File: config.mk
export PLATFORM = ihp-sg13g2
export DESIGN_NAME = password_access_ctrl
export DESIGN_NICKNAME = d
export VERILOG_FILES = /design/src/rtl/password_access_ctrl.sv
export SDC_FILE = /design/constraint.sdc
export NUM_CORES = 1
export LEC_CHECK = 0
export BUFFER_PORTS_ARGS = -buffer_cell sg13g2_buf_1
export CAP_MARGIN = 15
export CORE_UTILIZATION = 30
export DETAILED_ROUTE_END_ITERATION = 10
export PLACE_DENSITY = 0.67
export SLEW_MARGIN = 20
export SYNTH_ARGS = -nofsm -noshare
export SYNTH_HDL_FRONTEND = slang
export SYNTH_SLANG_ARGS = --single-unit
File: constraint.sdc
create_clock -name clk_i -period 0.99 [get_ports clk_i]
set_input_delay 0.297 -clock clk_i [delete_from_list [all_inputs] [get_ports clk_i]]
set_output_delay 0.297 -clock clk_i [all_outputs]
set_load 0.02 [all_outputs]
File: src/rtl/password_access_ctrl.sv
// Password enroll/verify controller driving an external 10x8 byte store.
// Optional lockout after repeated failed verifies: define PASSWORD_LOCKOUT_EN.
//
//  state    | meaning
//  ---------+------------------------------------------------------------
//  IDLE     | waiting for req_verify (priority) or req_enroll
//  ENROLL   | accepting bytes, writing each to storage at idx
//  VERIFY   | accepting bytes, comparing each with storage at idx
//  RESULT   | one-cycle done pulse, match valid
//  LOCKED   | lockout timer running, requests ignored (lockout build only)
module password_access_ctrl #(
  parameter int PW_LEN      = 4,
  parameter int MAX_FAIL    = 3,
  parameter int LOCK_CYCLES = 16
) (
  input  logic       clk_i,
  input  logic       rst_n_i,
  input  logic       req_enroll_i,
  input  logic       req_verify_i,
  input  logic       byte_valid_i,
  input  logic [7:0] byte_data_i,
  output logic       byte_ready_o,
  output logic       busy_o,
  output logic       done_o,
  output logic       match_o,
  output logic       locked_o,
  output logic       mem_write_en_o,
  output logic [3:0] mem_write_addr_o,
  output logic [7:0] mem_write_data_o,
  output logic [3:0] mem_read_addr_o,
  input  logic [7:0] mem_read_data_i
);

  localparam logic [3:0] LAST_IDX = 4'(PW_LEN - 1);

`ifdef PASSWORD_LOCKOUT_EN
  typedef enum logic [2:0] {S_IDLE, S_ENROLL, S_VERIFY, S_RESULT, S_LOCKED} state_t;
  localparam int FW = $clog2(MAX_FAIL + 1);
  localparam int LW = (LOCK_CYCLES > 1) ? $clog2(LOCK_CYCLES) : 1;
  localparam logic [FW-1:0] MAX_F     = FW'(MAX_FAIL);
  localparam logic [LW-1:0] LOCK_LOAD = LW'(LOCK_CYCLES - 1);
  logic [FW-1:0] fail_q, fail_d;
  logic [LW-1:0] lock_q, lock_d;
`else
  typedef enum logic [2:0] {S_IDLE, S_ENROLL, S_VERIFY, S_RESULT} state_t;
  logic unused_cfg;
  assign unused_cfg = ^{32'(MAX_FAIL), 32'(LOCK_CYCLES)};
`endif

  state_t     state_q, state_d;
  logic [3:0] idx_q, idx_d;
  logic       mismatch_q, mismatch_d;
  logic       verify_q, verify_d;
  logic       match_q, match_d;
  logic       accept;

  assign byte_ready_o     = (state_q == S_ENROLL) || (state_q == S_VERIFY);
  assign accept           = byte_valid_i && byte_ready_o;
  assign busy_o           = (state_q != S_IDLE);
  assign done_o           = (state_q == S_RESULT);
  assign match_o          = match_q;
  assign mem_write_en_o   = (state_q == S_ENROLL) && accept;
  assign mem_write_addr_o = (state_q == S_ENROLL) ? idx_q : 4'd0;
  assign mem_write_data_o = (state_q == S_ENROLL) ? byte_data_i : 8'd0;
  assign mem_read_addr_o  = (state_q == S_VERIFY) ? idx_q : 4'd0;
`ifdef PASSWORD_LOCKOUT_EN
  assign locked_o         = (state_q == S_LOCKED);
`else
  assign locked_o         = 1'b0;
`endif

  // Next-state logic: byte sequencing, sticky compare, result and lockout.
  always_comb begin
    state_d    = state_q;
    idx_d      = idx_q;
    mismatch_d = mismatch_q;
    verify_d   = verify_q;
    match_d    = match_q;
`ifdef PASSWORD_LOCKOUT_EN
    fail_d     = fail_q;
    lock_d     = lock_q;
`endif
    case (state_q)
      S_IDLE: begin
        if (req_verify_i || req_enroll_i) begin
          state_d    = req_verify_i ? S_VERIFY : S_ENROLL;
          verify_d   = req_verify_i;
          idx_d      = 4'd0;
          mismatch_d = 1'b0;
        end
      end
      S_ENROLL, S_VERIFY: begin
        if (accept) begin
          if (state_q == S_VERIFY) begin
            mismatch_d = mismatch_q | (byte_data_i != mem_read_data_i);
          end
          if (idx_q == LAST_IDX) begin
            state_d = S_RESULT;
            // Latched on the way into RESULT so it is valid with done.
            match_d = verify_q & ~mismatch_d;
          end else begin
            idx_d = idx_q + 4'd1;
          end
        end
      end
      S_RESULT: begin
        state_d = S_IDLE;
`ifdef PASSWORD_LOCKOUT_EN
        if (verify_q) begin
          if (match_q) begin
            fail_d = '0;
          end else if (fail_q != MAX_F) begin
            fail_d = fail_q + FW'(1);
          end
        end
        if (fail_d == MAX_F) begin
          state_d = S_LOCKED;
          lock_d  = LOCK_LOAD;
        end
`endif
      end
`ifdef PASSWORD_LOCKOUT_EN
      S_LOCKED: begin
        if (lock_q == '0) begin
          state_d = S_IDLE;
          fail_d  = '0;
        end else begin
          lock_d = lock_q - LW'(1);
        end
      end
`endif
      default: state_d = S_IDLE;
    endcase
  end

  // State and datapath registers.
  always_ff @(posedge clk_i or negedge rst_n_i) begin
    if (!rst_n_i) begin
      state_q    <= S_IDLE;
      idx_q      <= 4'd0;
      mismatch_q <= 1'b0;
      verify_q   <= 1'b0;
      match_q    <= 1'b0;
`ifdef PASSWORD_LOCKOUT_EN
      fail_q     <= '0;
      lock_q     <= '0;
`endif
    end else begin
      state_q    <= state_d;
      idx_q      <= idx_d;
      mismatch_q <= mismatch_d;
      verify_q   <= verify_d;
      match_q    <= match_d;
`ifdef PASSWORD_LOCKOUT_EN
      fail_q     <= fail_d;
      lock_q     <= lock_d;
`endif
    end
  end

endmodule

File: ihp-sg13g2_excerpts/config.mk
# From ihp-sg13g2/config.mk (excerpt)
# A value set with ?= is a default, which the design's own settings replace.
export DONT_USE_CELLS += \
sg13g2_lgcp_1 \
sg13g2_sighold \
sg13g2_slgcp_1 \
sg13g2_dfrbp_2
export CORE_MARGIN ?= 17.5
export PLACE_DENSITY ?= 0.65
export MIN_ROUTING_LAYER    ?= Metal2
export MAX_ROUTING_LAYER    ?= Metal5
File: ihp-sg13g2_excerpts/tech.lef
# From ihp-sg13g2/lef/sg13g2_tech.lef (excerpt)
LAYER Metal1
  TYPE ROUTING ;
  DIRECTION HORIZONTAL ;
  PITCH 0.42 ;
  WIDTH 0.16 ;
END Metal1
LAYER Metal2
  TYPE ROUTING ;
  DIRECTION VERTICAL ;
  PITCH 0.48 ;
  WIDTH 0.20 ;
END Metal2
LAYER Metal3
  TYPE ROUTING ;
  DIRECTION HORIZONTAL ;
  PITCH 0.42 ;
  WIDTH 0.20 ;
END Metal3
LAYER Metal4
  TYPE ROUTING ;
  DIRECTION VERTICAL ;
  PITCH 0.48 ;
  WIDTH 0.20 ;
END Metal4
LAYER Metal5
  TYPE ROUTING ;
  DIRECTION HORIZONTAL ;
  PITCH 0.42 ;
  WIDTH 0.20 ;
END Metal5
# From ihp-sg13g2/lef/sg13g2_stdcell.lef (excerpt)
SITE CoreSite
  CLASS CORE ;
  SIZE 0.48 BY 3.78 ;
END CoreSite
File: ihp-sg13g2_excerpts/setRC.tcl
# From ihp-sg13g2/setRC.tcl (excerpt)
# Resistance in kohm and capacitance in pF, per um of wire. Final timing uses extracted values instead.
set_layer_rc -layer Metal2 -resistance 2.53519E-03 -capacitance 1.69121E-04
set_layer_rc -layer Metal3 -resistance 1.54329E-03 -capacitance 1.82832E-04
set_layer_rc -layer Metal4 -resistance 6.31424E-04 -capacitance 1.66454E-04
set_layer_rc -layer Metal5 -resistance 6.84051E-04 -capacitance 8.57431E-05
set_wire_rc -signal -resistance 2.07259E-03 -capacitance 1.73072E-04
set_wire_rc -clock -resistance 2.48603E-03 -capacitance 1.44812E-04
File: ihp-sg13g2_excerpts/cells.lib
/* Parts of the Liberty data used for synthesis and timing (excerpt, values as in the source). It
   holds, for a selection of cell families, the type with the most instances after synthesis of the
   first run. It also covers part of the worst setup path after synthesis of the first run. Some of
   that path's arcs have their delay table, with only the index points near the path's slews and
   loads. Where several tables fit an arc's edges, the slowest sets its delay; tables that set no
   delay on this path are left out. The other tables are samples, cut to their first index points.
   Other cells, attributes and tables are omitted. */
/* ihp-sg13g2/lib/sg13g2_stdcell_typ_1p20V_25C.lib */
library (sg13g2_stdcell_typ_1p20V_25C) {
  delay_model : table_lookup;
  capacitive_load_unit (1,pf);
  leakage_power_unit : "1pW";
  time_unit : "1ns";
  voltage_unit : "1V";
  nom_temperature : 25;
  nom_voltage : 1.2;
  operating_conditions (sg13g2_stdcell_typ_1p20V_25C) {
    process : 1;
    temperature : 25;
    voltage : 1.2;
  }
  power_lut_template (POWER_7x7ds1) {
    variable_1 : input_transition_time;
    variable_2 : total_output_net_capacitance;
  }
  lu_table_template (TIMING_DELAY_7x7ds1) {
    variable_1 : input_net_transition;
    variable_2 : total_output_net_capacitance;
  }
  power_lut_template (passive_POWER_7x1ds1) {
    variable_1 : input_transition_time;
  }
  cell (sg13g2_and2_1) {
    area : 9.072;
    cell_leakage_power : 137.61;
    pin (X) {
      direction : "output";
      function : "(A*B)";
      internal_power () {
        related_pin : "B";
        rise_power (POWER_7x7ds1) {
          index_1 ("0.0186, 0.0966, 0.174");
          index_2 ("0.001, 0.0234, 0.039");
          values ( \
            "0.00794628, 0.00835555, 0.00835794", \
            "0.00769558, 0.00806195, 0.00815991", \
            "0.00764991, 0.00795531, 0.00799066" \
          );
        }
      }
    }
    pin (A) {
      direction : "input";
      capacitance : 0.00254256;
    }
    pin (B) {
      direction : "input";
      capacitance : 0.00253612;
    }
  }
  cell (sg13g2_buf_8) {
    area : 23.5872;
    pin (X) {
      direction : "output";
      function : "A";
      timing () {
        related_pin : "A";
        timing_sense : positive_unate;
        timing_type : combinational;
        cell_rise (TIMING_DELAY_7x7ds1) {
          index_1 ("0.0186, 0.0966");
          index_2 ("0.001, 0.1872");
          values ( \
            "0.0558704, 0.128711", \
            "0.0936785, 0.167695" \
          );
        }
      }
    }
    pin (A) {
      direction : "input";
      capacitance : 0.00856578;
    }
  }
  cell (sg13g2_dfrbpq_1) {
    area : 48.9888;
    cell_leakage_power : 510.516;
    pin (Q) {
      direction : "output";
      function : "IQ";
      timing () {
        related_pin : "CLK";
        timing_sense : non_unate;
        timing_type : rising_edge;
        cell_rise (TIMING_DELAY_7x7ds1) {
          index_1 ("0.0186, 0.0966, 0.174");
          index_2 ("0.001, 0.0234");
          values ( \
            "0.156312, 0.221556", \
            "0.193883, 0.259702", \
            "0.219552, 0.28525" \
          );
        }
      }
    }
    pin (CLK) {
      direction : "input";
      capacitance : 0.00276968;
      internal_power () {
        rise_power (passive_POWER_7x1ds1) {
          index_1 ("0.0186, 0.0966, 0.174");
          values ( \
            "0.0110468, 0.0106605, 0.0106869" \
          );
        }
      }
    }
    pin (D) {
      direction : "input";
      capacitance : 0.00141962;
    }
    pin (RESET_B) {
      direction : "input";
      capacitance : 0.00508666;
    }
    ff (IQ,IQN) {
      clear : "RESET_B'";
      clocked_on : "CLK";
      next_state : "D";
    }
  }
  cell (sg13g2_inv_1) {
    area : 5.4432;
    cell_leakage_power : 63.0032;
    pin (Y) {
      direction : "output";
      function : "!(A)";
    }
    pin (A) {
      direction : "input";
      capacitance : 0.00286745;
    }
  }
  cell (sg13g2_nand4_1) {
    area : 10.8864;
    pin (Y) {
      direction : "output";
      function : "!(A*B*C*D)";
      timing () {
        related_pin : "B";
        timing_sense : negative_unate;
        timing_type : combinational;
        cell_fall (TIMING_DELAY_7x7ds1) {
          index_1 ("0.3294, 0.6408, 1.263");
          index_2 ("0.001, 0.0234, 0.039");
          values ( \
            "0.142168, 0.366828, 0.495835", \
            "0.179651, 0.458491, 0.602686", \
            "0.235331, 0.597597, 0.774187" \
          );
        }
      }
    }
    pin (A) {
      direction : "input";
      capacitance : 0.00287103;
    }
    pin (B) {
      direction : "input";
      capacitance : 0.00301034;
    }
    pin (C) {
      direction : "input";
      capacitance : 0.00302907;
    }
    pin (D) {
      direction : "input";
      capacitance : 0.00299934;
    }
  }
  cell (sg13g2_nor2_1) {
    area : 7.2576;
    pin (Y) {
      direction : "output";
      function : "!(A+B)";
      timing () {
        related_pin : "B";
        timing_sense : negative_unate;
        timing_type : combinational;
        cell_rise (TIMING_DELAY_7x7ds1) {
          index_1 ("0.174, 0.3294");
          index_2 ("0.001, 0.0234, 0.039");
          values ( \
            "0.0706742, 0.236449, 0.327929", \
            "0.0875366, 0.294866, 0.395804" \
          );
        }
      }
    }
    pin (A) {
      direction : "input";
      capacitance : 0.00304068;
    }
    pin (B) {
      direction : "input";
      capacitance : 0.00291906;
    }
  }
  cell (sg13g2_o21ai_1) {
    area : 9.072;
    cell_leakage_power : 126.64;
    pin (Y) {
      direction : "output";
      function : "!((A1+A2)*B1)";
    }
    pin (A1) {
      direction : "input";
      capacitance : 0.00337155;
    }
    pin (A2) {
      direction : "input";
      capacitance : 0.0033406;
    }
    pin (B1) {
      direction : "input";
      capacitance : 0.00320963;
    }
  }
  cell (sg13g2_or3_1) {
    area : 12.7008;
    pin (X) {
      direction : "output";
      function : "(A+B+C)";
      timing () {
        related_pin : "B";
        timing_sense : positive_unate;
        timing_type : combinational;
        cell_rise (TIMING_DELAY_7x7ds1) {
          index_1 ("0.0186, 0.0966");
          index_2 ("0.001, 0.0234");
          values ( \
            "0.0619402, 0.128653", \
            "0.100845, 0.168181" \
          );
        }
      }
    }
    pin (A) {
      direction : "input";
      capacitance : 0.00259423;
    }
    pin (B) {
      direction : "input";
      capacitance : 0.00252763;
    }
    pin (C) {
      direction : "input";
      capacitance : 0.00240308;
    }
  }
  cell (sg13g2_xor2_1) {
    area : 14.5152;
    cell_leakage_power : 184.817;
    pin (X) {
      direction : "output";
      function : "(A^B)";
      timing () {
        related_pin : "A";
        timing_sense : positive_unate;
        timing_type : combinational;
        when : "!B";
        cell_rise (TIMING_DELAY_7x7ds1) {
          index_1 ("0.0186, 0.0966");
          index_2 ("0.0234, 0.039");
          values ( \
            "0.20564, 0.296091", \
            "0.241829, 0.332504" \
          );
        }
      }
    }
    pin (A) {
      direction : "input";
      capacitance : 0.00574527;
    }
    pin (B) {
      direction : "input";
      capacitance : 0.00513561;
    }
  }
}
# Cells and area after synthesis of the first run, for the excerpt's cell types
synth_cells_by_type:
  columns: ["cell_type", "count", "total_area_um2"]
  rows:
  - ["and2_1", 21, 190.5]
  - ["dfrbpq_1", 9, 440.9]
  - ["xor2_1", 9, 130.6]
  - ["o21ai_1", 7, 63.5]
  - ["inv_1", 6, 32.7]
  - ["nor2_1", 4, 29.0]
  - ["nand4_1", 2, 21.8]
  - ["buf_8", 1, 23.6]
  - ["or3_1", 1, 12.7]
  - ["other types (13)", 25, 235.8]
  - ["total", 85, 1181.1]

# Slew, load and delay along the worst setup path after synthesis of the first run
# OpenSTA, ideal clock, no wires.
synth_launch:
  path_type: "flip-flop to flip-flop"
  launch_clock_arrival_ns: 0.0000
synth_arcs:
  columns: ["cell_type", "pins", "edges", "input_transition_ns", "load_cap_pF", "cell_delay_ns", "out_arrival_ns"]
  rows:
  - ["dfrbpq_1", "CLK->Q", "rise->rise", 0.0000, 0.0087, 0.1698, 0.1698]
  - ["buf_8", "A->X", "rise->rise", 0.0467, 0.0266, 0.0796, 0.2493]
  - ["xor2_1", "A->X", "rise->rise", 0.0280, 0.0389, 0.2996, 0.5490]
  - ["nand4_1", "B->Y", "rise->fall", 0.3441, 0.0118, 0.2531, 0.8020]
  - ["nor2_1", "B->Y", "fall->rise", 0.1991, 0.0055, 0.1079, 0.9099]
  - ["or3_1", "B->X", "rise->rise", 0.0931, 0.0014, 0.1003, 1.0102]
synth_capture:
  arrival_time_ns: 1.0102
  t_required_ns: 0.8737
  setup_slack_ns: -0.1365

==> run_results.csv, run 1 <==
group,metric,value,unit
timing,number_of_max_fanout_violations_in_the_final_report,0,
final_layout,post_route_cells_drive_above_1_share,0.250,
place,place_hpwl,2610,um
route,highest-signal-layer,"Metal4",
logic_synthesis,syn_area_per_cell,13.9,um2
timing,slew_at_the_pin_closest_to_its_max_slew_limit,0.202,ns
route,detailroute.wirelength.metal3,1590,um
route,wl_metal2,1760,um
die,design.die.area,9550,um2
die,core_area,3770,um2
final_layout,flow.area_growth_from_synthesis,64.7,%
die,die_h,97.7,um
die,initial_core_util,0.313,
logic_synthesis,synth-warning-count,1,
final_layout,design.final.nets,178,
route,drt_iter0_drc,45,
clock_network,cts_inserted_buffers,3,
clock_network,clk-insertion-delay-late,0.17,ns
worst_hold_path,worst_hold_path_ep,"mismatch_q",
timing,setup_repair_after_global_routing_missed_its_margin,"yes",
logic_synthesis,synth_seq_cells,9,
global_routing,gr-usage-all-layers,0.0521,
timing,timing.hold.ws,0.317,ns
critical_path,startpoint_type,"flip-flop",
logic_synthesis,mappedNetlistArea,1180,um2
critical_path,rrSetupSlack,-0.09,ns
critical_path,timing.critical_path.fanout_max,5,
route,post-route-drc-count,0,
timing,final_min_period_over_clock_period,1.14,
logic_synthesis,synth_cell_type_count,22,
clock_network,clock-sinks,9,
die,taps,0,
route,totalWireLength,3410,um
timing,finalWorstPathRequiredPeriod,1.13,ns
place,io_buffers,41,
global_routing,antenna_found_initial,0,
die,die_w,97.7,um
timing,fin_worst_skew,0.0115,ns
final_layout,filler_cell_count,225,
run_status,run_status,"finished, violations left",
worst_hold_path,min_path_type,"reg2reg",
pwr,p_leak,130,nW
logic_synthesis,syn_nets,106,
timing,slew_headroom,0.919,
clock_network,cts_tree,"built",
clock_network,clk_pin_slew_worst_paths,0.07,ns
route,route.metal4.wl,52,um
timing,final_critical_path_setup_slack,-0.135,ns
run_status,violations,"setup timing",
timing,hold_viol,0,
critical_path,r2r_cells,7,
final_layout,antenna_cells,0,
route,ant_nets,0,
pwr,power.density,1050,nW/um2
route,drt_pass1_iterations,4,
timing,max_clock_freq,889,MHz
critical_path,critPathKind,"reg2out",
route,post_detailed_route_wirelength_per_cell,21.8,um
worst_hold_path,hold_path_depth,1,
global_routing,first_pass_grt_wire_length,5260,um
clock_network,cts_htree_levels,1,
critical_path,worstPathRequired,0.69,ns
die,io-pin-count,43,
place,routability_cong,0.604,
clock_network,ctsHoldBuffers,0,
place,detailedPlace.worstSlack,-0.120,ns
critical_path,worst_ep_arrival_time,0.83,ns
worst_hold_path,hp-start,"mismatch_q",
route,avgViaCountPerCell,5.13,
timing,report.final.slew_viol_count,0,
critical_path,regToRegEndpoint,"idx_q[1]",
route,vias,801,
critical_path,timing.rr.start,"state_q[0]",
global_routing,first_global_vias,832,
logic_synthesis,post_synthesis_instance_total,85,
timing,final-setup-viol-count,23,
job,timing.max_cap.violations,0,
global_routing,maximum_number_of_pins_on_one_net_before_global_route_repair,9,
clock_network,clock_tree.buffer_depth,2,
logic_synthesis,yosysSeqAreaShare,0.373,
pwr,vdd_ir_drop_max,6.22,mV
global_routing,globalRouteOverflowTotal,0,
timing,fin_setup_tns,-2.34,ns
critical_path,worst_setup_ep_type,"primary output",
clock_network,cts_root_buf,"buf_2",
die,standard_cell_row_count,16,
## flip-flops by register name (all words and copies together) (netlist names)
signal,count
mismatch_q,1
verify_q,1
state_q,2
match_o,1
idx_q,4
## cell usage after synthesis
master | instances | area share
inv_1 | 6 | 0.028
nor4_1 | 2 | 0.018
buf_8 | 1 | 0.020
nand3_1 | 5 | 0.038
buf_1 | 2 | 0.012
xor2_1 | 9 | 0.11
dfrbpq_1 | 9 | 0.37
mux2_1 | 1 | 0.015
nand2b_1 | 1 | 0.0077
tielo | 1 | 0.0061
a221oi_1 | 1 | 0.012
nor3_1 | 1 | 0.0077
nand4_1 | 2 | 0.018
or3_1 | 1 | 0.011
a21o_1 | 1 | 0.011
nor2b_1 | 2 | 0.015
a22oi_1 | 1 | 0.0092
a21oi_1 | 2 | 0.015
nor2_1 | 4 | 0.025
o21ai_1 | 7 | 0.054
and2_1 | 21 | 0.16
nand2_1 | 5 | 0.031
## cell type report
cell class,instances,area (um2),share of cell area
flip-flops and latches,9,445,0.229
clock inverters,1,5.44,0.00280
tie cells,1,7.26,0.00373
inverters,6,34.5,0.0177
repair buffers,70,749,0.385
clock buffers,3,27.2,0.0140
multi-input cells,66,677,0.348
## per-stage QoR
| stage | util | instances | power (W) | cell area, um2 |
|---|---|---|---|---|
| after floorplan | - | 85 | 0.00122 | 1180 |
| after global placement | 0.417 | 140 | 0.00149 | 1570 |
| after detailed placement | 0.417 | 140 | 0.00151 | 1570 |
| after CTS | 0.481 | 153 | 0.00192 | 1810 |
| after global routing | 0.515 | 156 | 0.00217 | 1950 |
| final | 0.515 | 156 | 0.00205 | 1950 |
## layout by cell type (no fill, tap or decap), types with 2 or more instances in the layout
cell type / netlist / layout
buf_1: 2 / 41
and2_1: 21 / 21
buf_2: 0 / 19
buf_8: 1 / 13
xor2_1: 9 / 9
o21ai_1: 7 / 7
dfrbpq_1: 9 / 7
inv_1: 6 / 6
nand3_1: 5 / 5
nand2_1: 5 / 5
nor2_2: 0 / 3
nand4_1: 2 / 2
nor4_1: 2 / 2
a21oi_1: 2 / 2
dfrbpq_2: 0 / 2
## report_power, final
part           switching, W  internal (W)
Combinational      0.000517      0.000621
Clock             0.0000847     0.0000634
Sequential        0.0000799      0.000679
Total              0.000682       0.00136
## kinds of logic (layout without fill, tap and decap cells)
family	after synthesis	in the layout	share of synthesized area
buf+inv	9	80	0.0599
xor+xnor	9	9	0.111
mux	1	1	0.0154
flops	9	9	0.373
compound gates	12	12	0.101
other cells	1	1	0.00614
simple gates	44	44	0.333
## timing repair
item | CTS | global route
resized for setup | 32 | 10
pin swaps | 7 | 5
cloned | 0 | 0
setup buffers | 9 | 4
endpoints found under the setup margin | 21 | 27
## layer usage
layer	up-vias	GRT usage
Metal5	-	0
Metal4	0	0
Metal3	13	0.0812
Metal2	362	0.134
Metal1	426	-
## worst max-delay path by stage
stage                   startpoint             endpoint  slack [ns]  cells after the start
finish                  state_q[0]  mem_write_addr_o[0]       -0.14                      5
global route            state_q[0]  mem_write_addr_o[3]       -0.20                      5
CTS                     state_q[0]  mem_write_addr_o[0]       -0.14                      5
detailed placement  byte_data_i[2]              match_o       -0.12                      5
global placement    byte_data_i[6]              match_o       -0.05                      5
floorplan               state_q[1]              match_o       -0.13                      5
## critical path, stage by stage, from the launching register on
cell and delay (ns):
dfrbpq_2 0.22, inv_2 0.04, nor2_2 0.11, buf_8 0.11
and2_1 0.11, buf_8 0.09
Power figures use the tool's default switching activity.
==> run 2, diff against run 1 <==
--- a/config.mk
+++ b/config.mk
@@ -7,6 +7,7 @@
 export LEC_CHECK = 0
 export BUFFER_PORTS_ARGS = -buffer_cell sg13g2_buf_1
 export CAP_MARGIN = 15
+export CORE_MARGIN = 30
 export CORE_UTILIZATION = 30
 export DETAILED_ROUTE_END_ITERATION = 10
 export PLACE_DENSITY = 0.67
==> run 2 against run 1 <==
The flow still finishes with violations (setup timing). Global-route usage fell by 1.6 points. Core utilization rose by 2.3 points. Flip-flop and latch count did not move. Setup slack improved by 0.023 ns. Critical path type unchanged. Critical endpoint is now mem_write_en_o.
==> run_results.csv, run 2 (synthesized netlist as in run 1, its figures left out) <==
group,metric,value,unit
clock_network,cts_root_buf,"buf_2",
critical_path,critPathKind,"reg2out",
critical_path,regToRegEndpoint,"idx_q[1]",
die,die_h,123,um
route,avgViaCountPerCell,5.02,
route,drt_pass1_iterations,4,
clock_network,clock_tree.buffer_depth,2,
critical_path,slowest_stage,"dfrbpq_2",
timing,slew_headroom,0.910,
die,io-pin-count,43,
pwr,combinationalPowerShare,0.599,
critical_path,r2r_cells,7,
place,area_after_detailed_placement,1600,um2
pwr,power.density,1080,nW/um2
final_layout,flow.area_growth_from_synthesis,72.0,%
worst_hold_path,min_path_type,"reg2reg",
critical_path,worst_setup_ep_type,"primary output",
critical_path,rrSetupSlack,-0.06,ns
pwr,vdd_ir_drop_max,10.6,mV
timing,final_critical_path_setup_slack,-0.112,ns
pwr,switching_power,0.000724,W
pwr,pwr-share-clk,0.066,
global_routing,gr-usage-all-layers,0.0365,
final_layout,antenna_cells,0,
critical_path,timing.rr.start,"state_q[0]",
clock_network,cts_htree_levels,1,
timing,fin_worst_skew,0.00554,ns
pwr,seqPwrFrac,0.336,
global_routing,first_pass_grt_wire_length,6100,um
global_routing,antenna_found_initial,0,
place,place_hpwl,3270,um
timing,setup_repair_after_global_routing_missed_its_margin,"yes",
run_status,violations,"setup timing",
global_routing,globalRouteOverflowTotal,0,
clock_network,clk_pin_slew_worst_paths,0.06,ns
final_layout,layout_common_cells,"46 x buf_1, 20 x and2_1, 18 x buf_2, 15 x buf_8, 9 x xor2_1",
route,highest-signal-layer,"Metal4",
timing,slew_at_the_pin_closest_to_its_max_slew_limit,0.225,ns
critical_path,startpoint_type,"flip-flop",
clock_network,cts_inserted_buffers,3,
critical_path,crit_path_max_incr_delay,0.20,ns
route,wl_metal2,1910,um
global_routing,first_global_vias,882,
worst_hold_path,hold_path_depth,2,
die,initial_core_util,0.313,
critical_path,list_of_cells_traversed_by_the_critical_path,"inv_2 -> nor2_2 -> buf_2 -> and2_2 -> buf_8",
clock_network,ctsHoldBuffers,0,
timing,finalWorstPathRequiredPeriod,1.10,ns
critical_path,setup.worst_path.start,"state_q[0]",
final_layout,post_route_cells_drive_above_1_share,0.272,
run_status,run_status,"finished, violations left",
die,taps,0,
worst_hold_path,worst_hold_path_ep,"match_o",
route,totalWireLength,4050,um
timing,report.final.slew_viol_count,0,
timing,hold_viol,0,
clock_network,cts_tree,"built",
timing,timing.hold.ws,0.312,ns
clock_network,clock-sinks,9,
route,drt_iter0_drc,50,
timing,final-setup-viol-count,23,
die,standard_cell_row_count,16,
place,io_buffers,41,
route,vias,813,
final_layout,design.final.nets,184,
route,detailroute.wirelength.metal3,1990,um
critical_path,timing.critical_path.fanout_max,4,
route,post-route-drc-count,0,
route,ant_nets,0,
final_layout,layout_top_registers,"idx_q: 4 flops, state_q: 2 flops",
final_layout,number_of_flip_flops_under_the_largest_register_name,4,
global_routing,maximum_number_of_pins_on_one_net_before_global_route_repair,9,
pwr,switching_fraction_of_total_power,0.330,
final_layout,largest-register,"idx_q",
worst_hold_path,hp-start,"match_o",
die,design.die.area,15100,um2
timing,fin_setup_tns,-1.78,ns
route,route.metal4.wl,152,um
route,post_detailed_route_wirelength_per_cell,25.0,um
final_layout,most_common_library_cell_in_the_layout_ignoring_fill_and_taps,"buf_1",
final_layout,final_area,2030,um2
clock_network,clk-insertion-delay-late,0.16,ns
critical_path,worst_ep_arrival_time,0.81,ns
place,routability_cong,0.610,
die,die_w,123,um
pwr,p_leak,125,nW
pwr,cellInternalPower,0.00147,W
job,timing.max_cap.violations,0,
timing,max_clock_freq,907,MHz
die,core_area,3770,um2
critical_path,worstPathRequired,0.69,ns
timing,number_of_max_fanout_violations_in_the_final_report,0,
timing,final_min_period_over_clock_period,1.11,
[run 2: changes by cell type in the layout (fill, tap and decap cells not counted), sizes merged]
cell	before	now
buf	73	79
[run 2: final cells by class]
class / count / area, um2
inverters: 6 / 36.3
fillers: 220 / 1740
tie cells: 1 / 7.26
clock inverters: 1 / 5.44
flip-flops and latches: 9 / 445
clock buffers: 3 / 27.2
repair buffers: 76 / 824
multi-input cells: 66 / 688
[run 2: critical path, delay by kind of cell, from the launching register on]
family / cells / cell delay (ns)
buffers and inverters: 3 / 0.24
flip-flops: 1 / 0.20
AND/OR/NAND/NOR: 2 / 0.21
[run 2: power by group through the flow]
stage	logic, W	registers (W)	clock network (W)
floorplan	0.000477	0.000745	0
global placement	0.000789	0.000730	0
detailed placement	0.000811	0.000731	0
CTS	0.00124	0.000733	0.000145
global route	0.00142	0.000748	0.000159
finish	0.00131	0.000736	0.000144
[run 2: repair_timing]
| item | CTS | global route |
|---|---|---|
| setup buffers | 9 | 5 |
| gates resized for setup | 43 | 7 |
| hold endpoints to repair | 0 | 0 |
| endpoints found under the setup margin | 20 | 28 |
| pin swaps | 9 | 3 |
[run 2: routing by layer]
layer	GRT usage	vias to the layer above
Metal1	-	439
Metal2	0.0843	348
Metal3	0.0637	26
Metal4	0	0
Metal5	0	-
[run 2: how the worst max path moves through the flow]
| stage | endpoint | slack (ns) |
|---|---|---|
| 2_1_floorplan | match_o | -0.13 |
| 3_3_place_gp | match_o | -0.05 |
| 3_5_place_dp | match_o | -0.12 |
| 4_1_cts | mem_write_en_o | -0.11 |
| 5_1_grt | mem_write_en_o | -0.19 |
| 6_report | mem_write_en_o | -0.11 |
[run 2: metrics by stage]
step	power, W	setup slack, ns	util	instances
final	0.00219	-0.112	0.538	162
after global routing	0.00233	-0.192	0.538	162
after CTS	0.00212	-0.109	0.520	157
after detailed placement	0.00154	-0.124	0.425	144
after global placement	0.00152	-0.0541	0.425	144
after floorplan	0.00122	-0.126	-	85
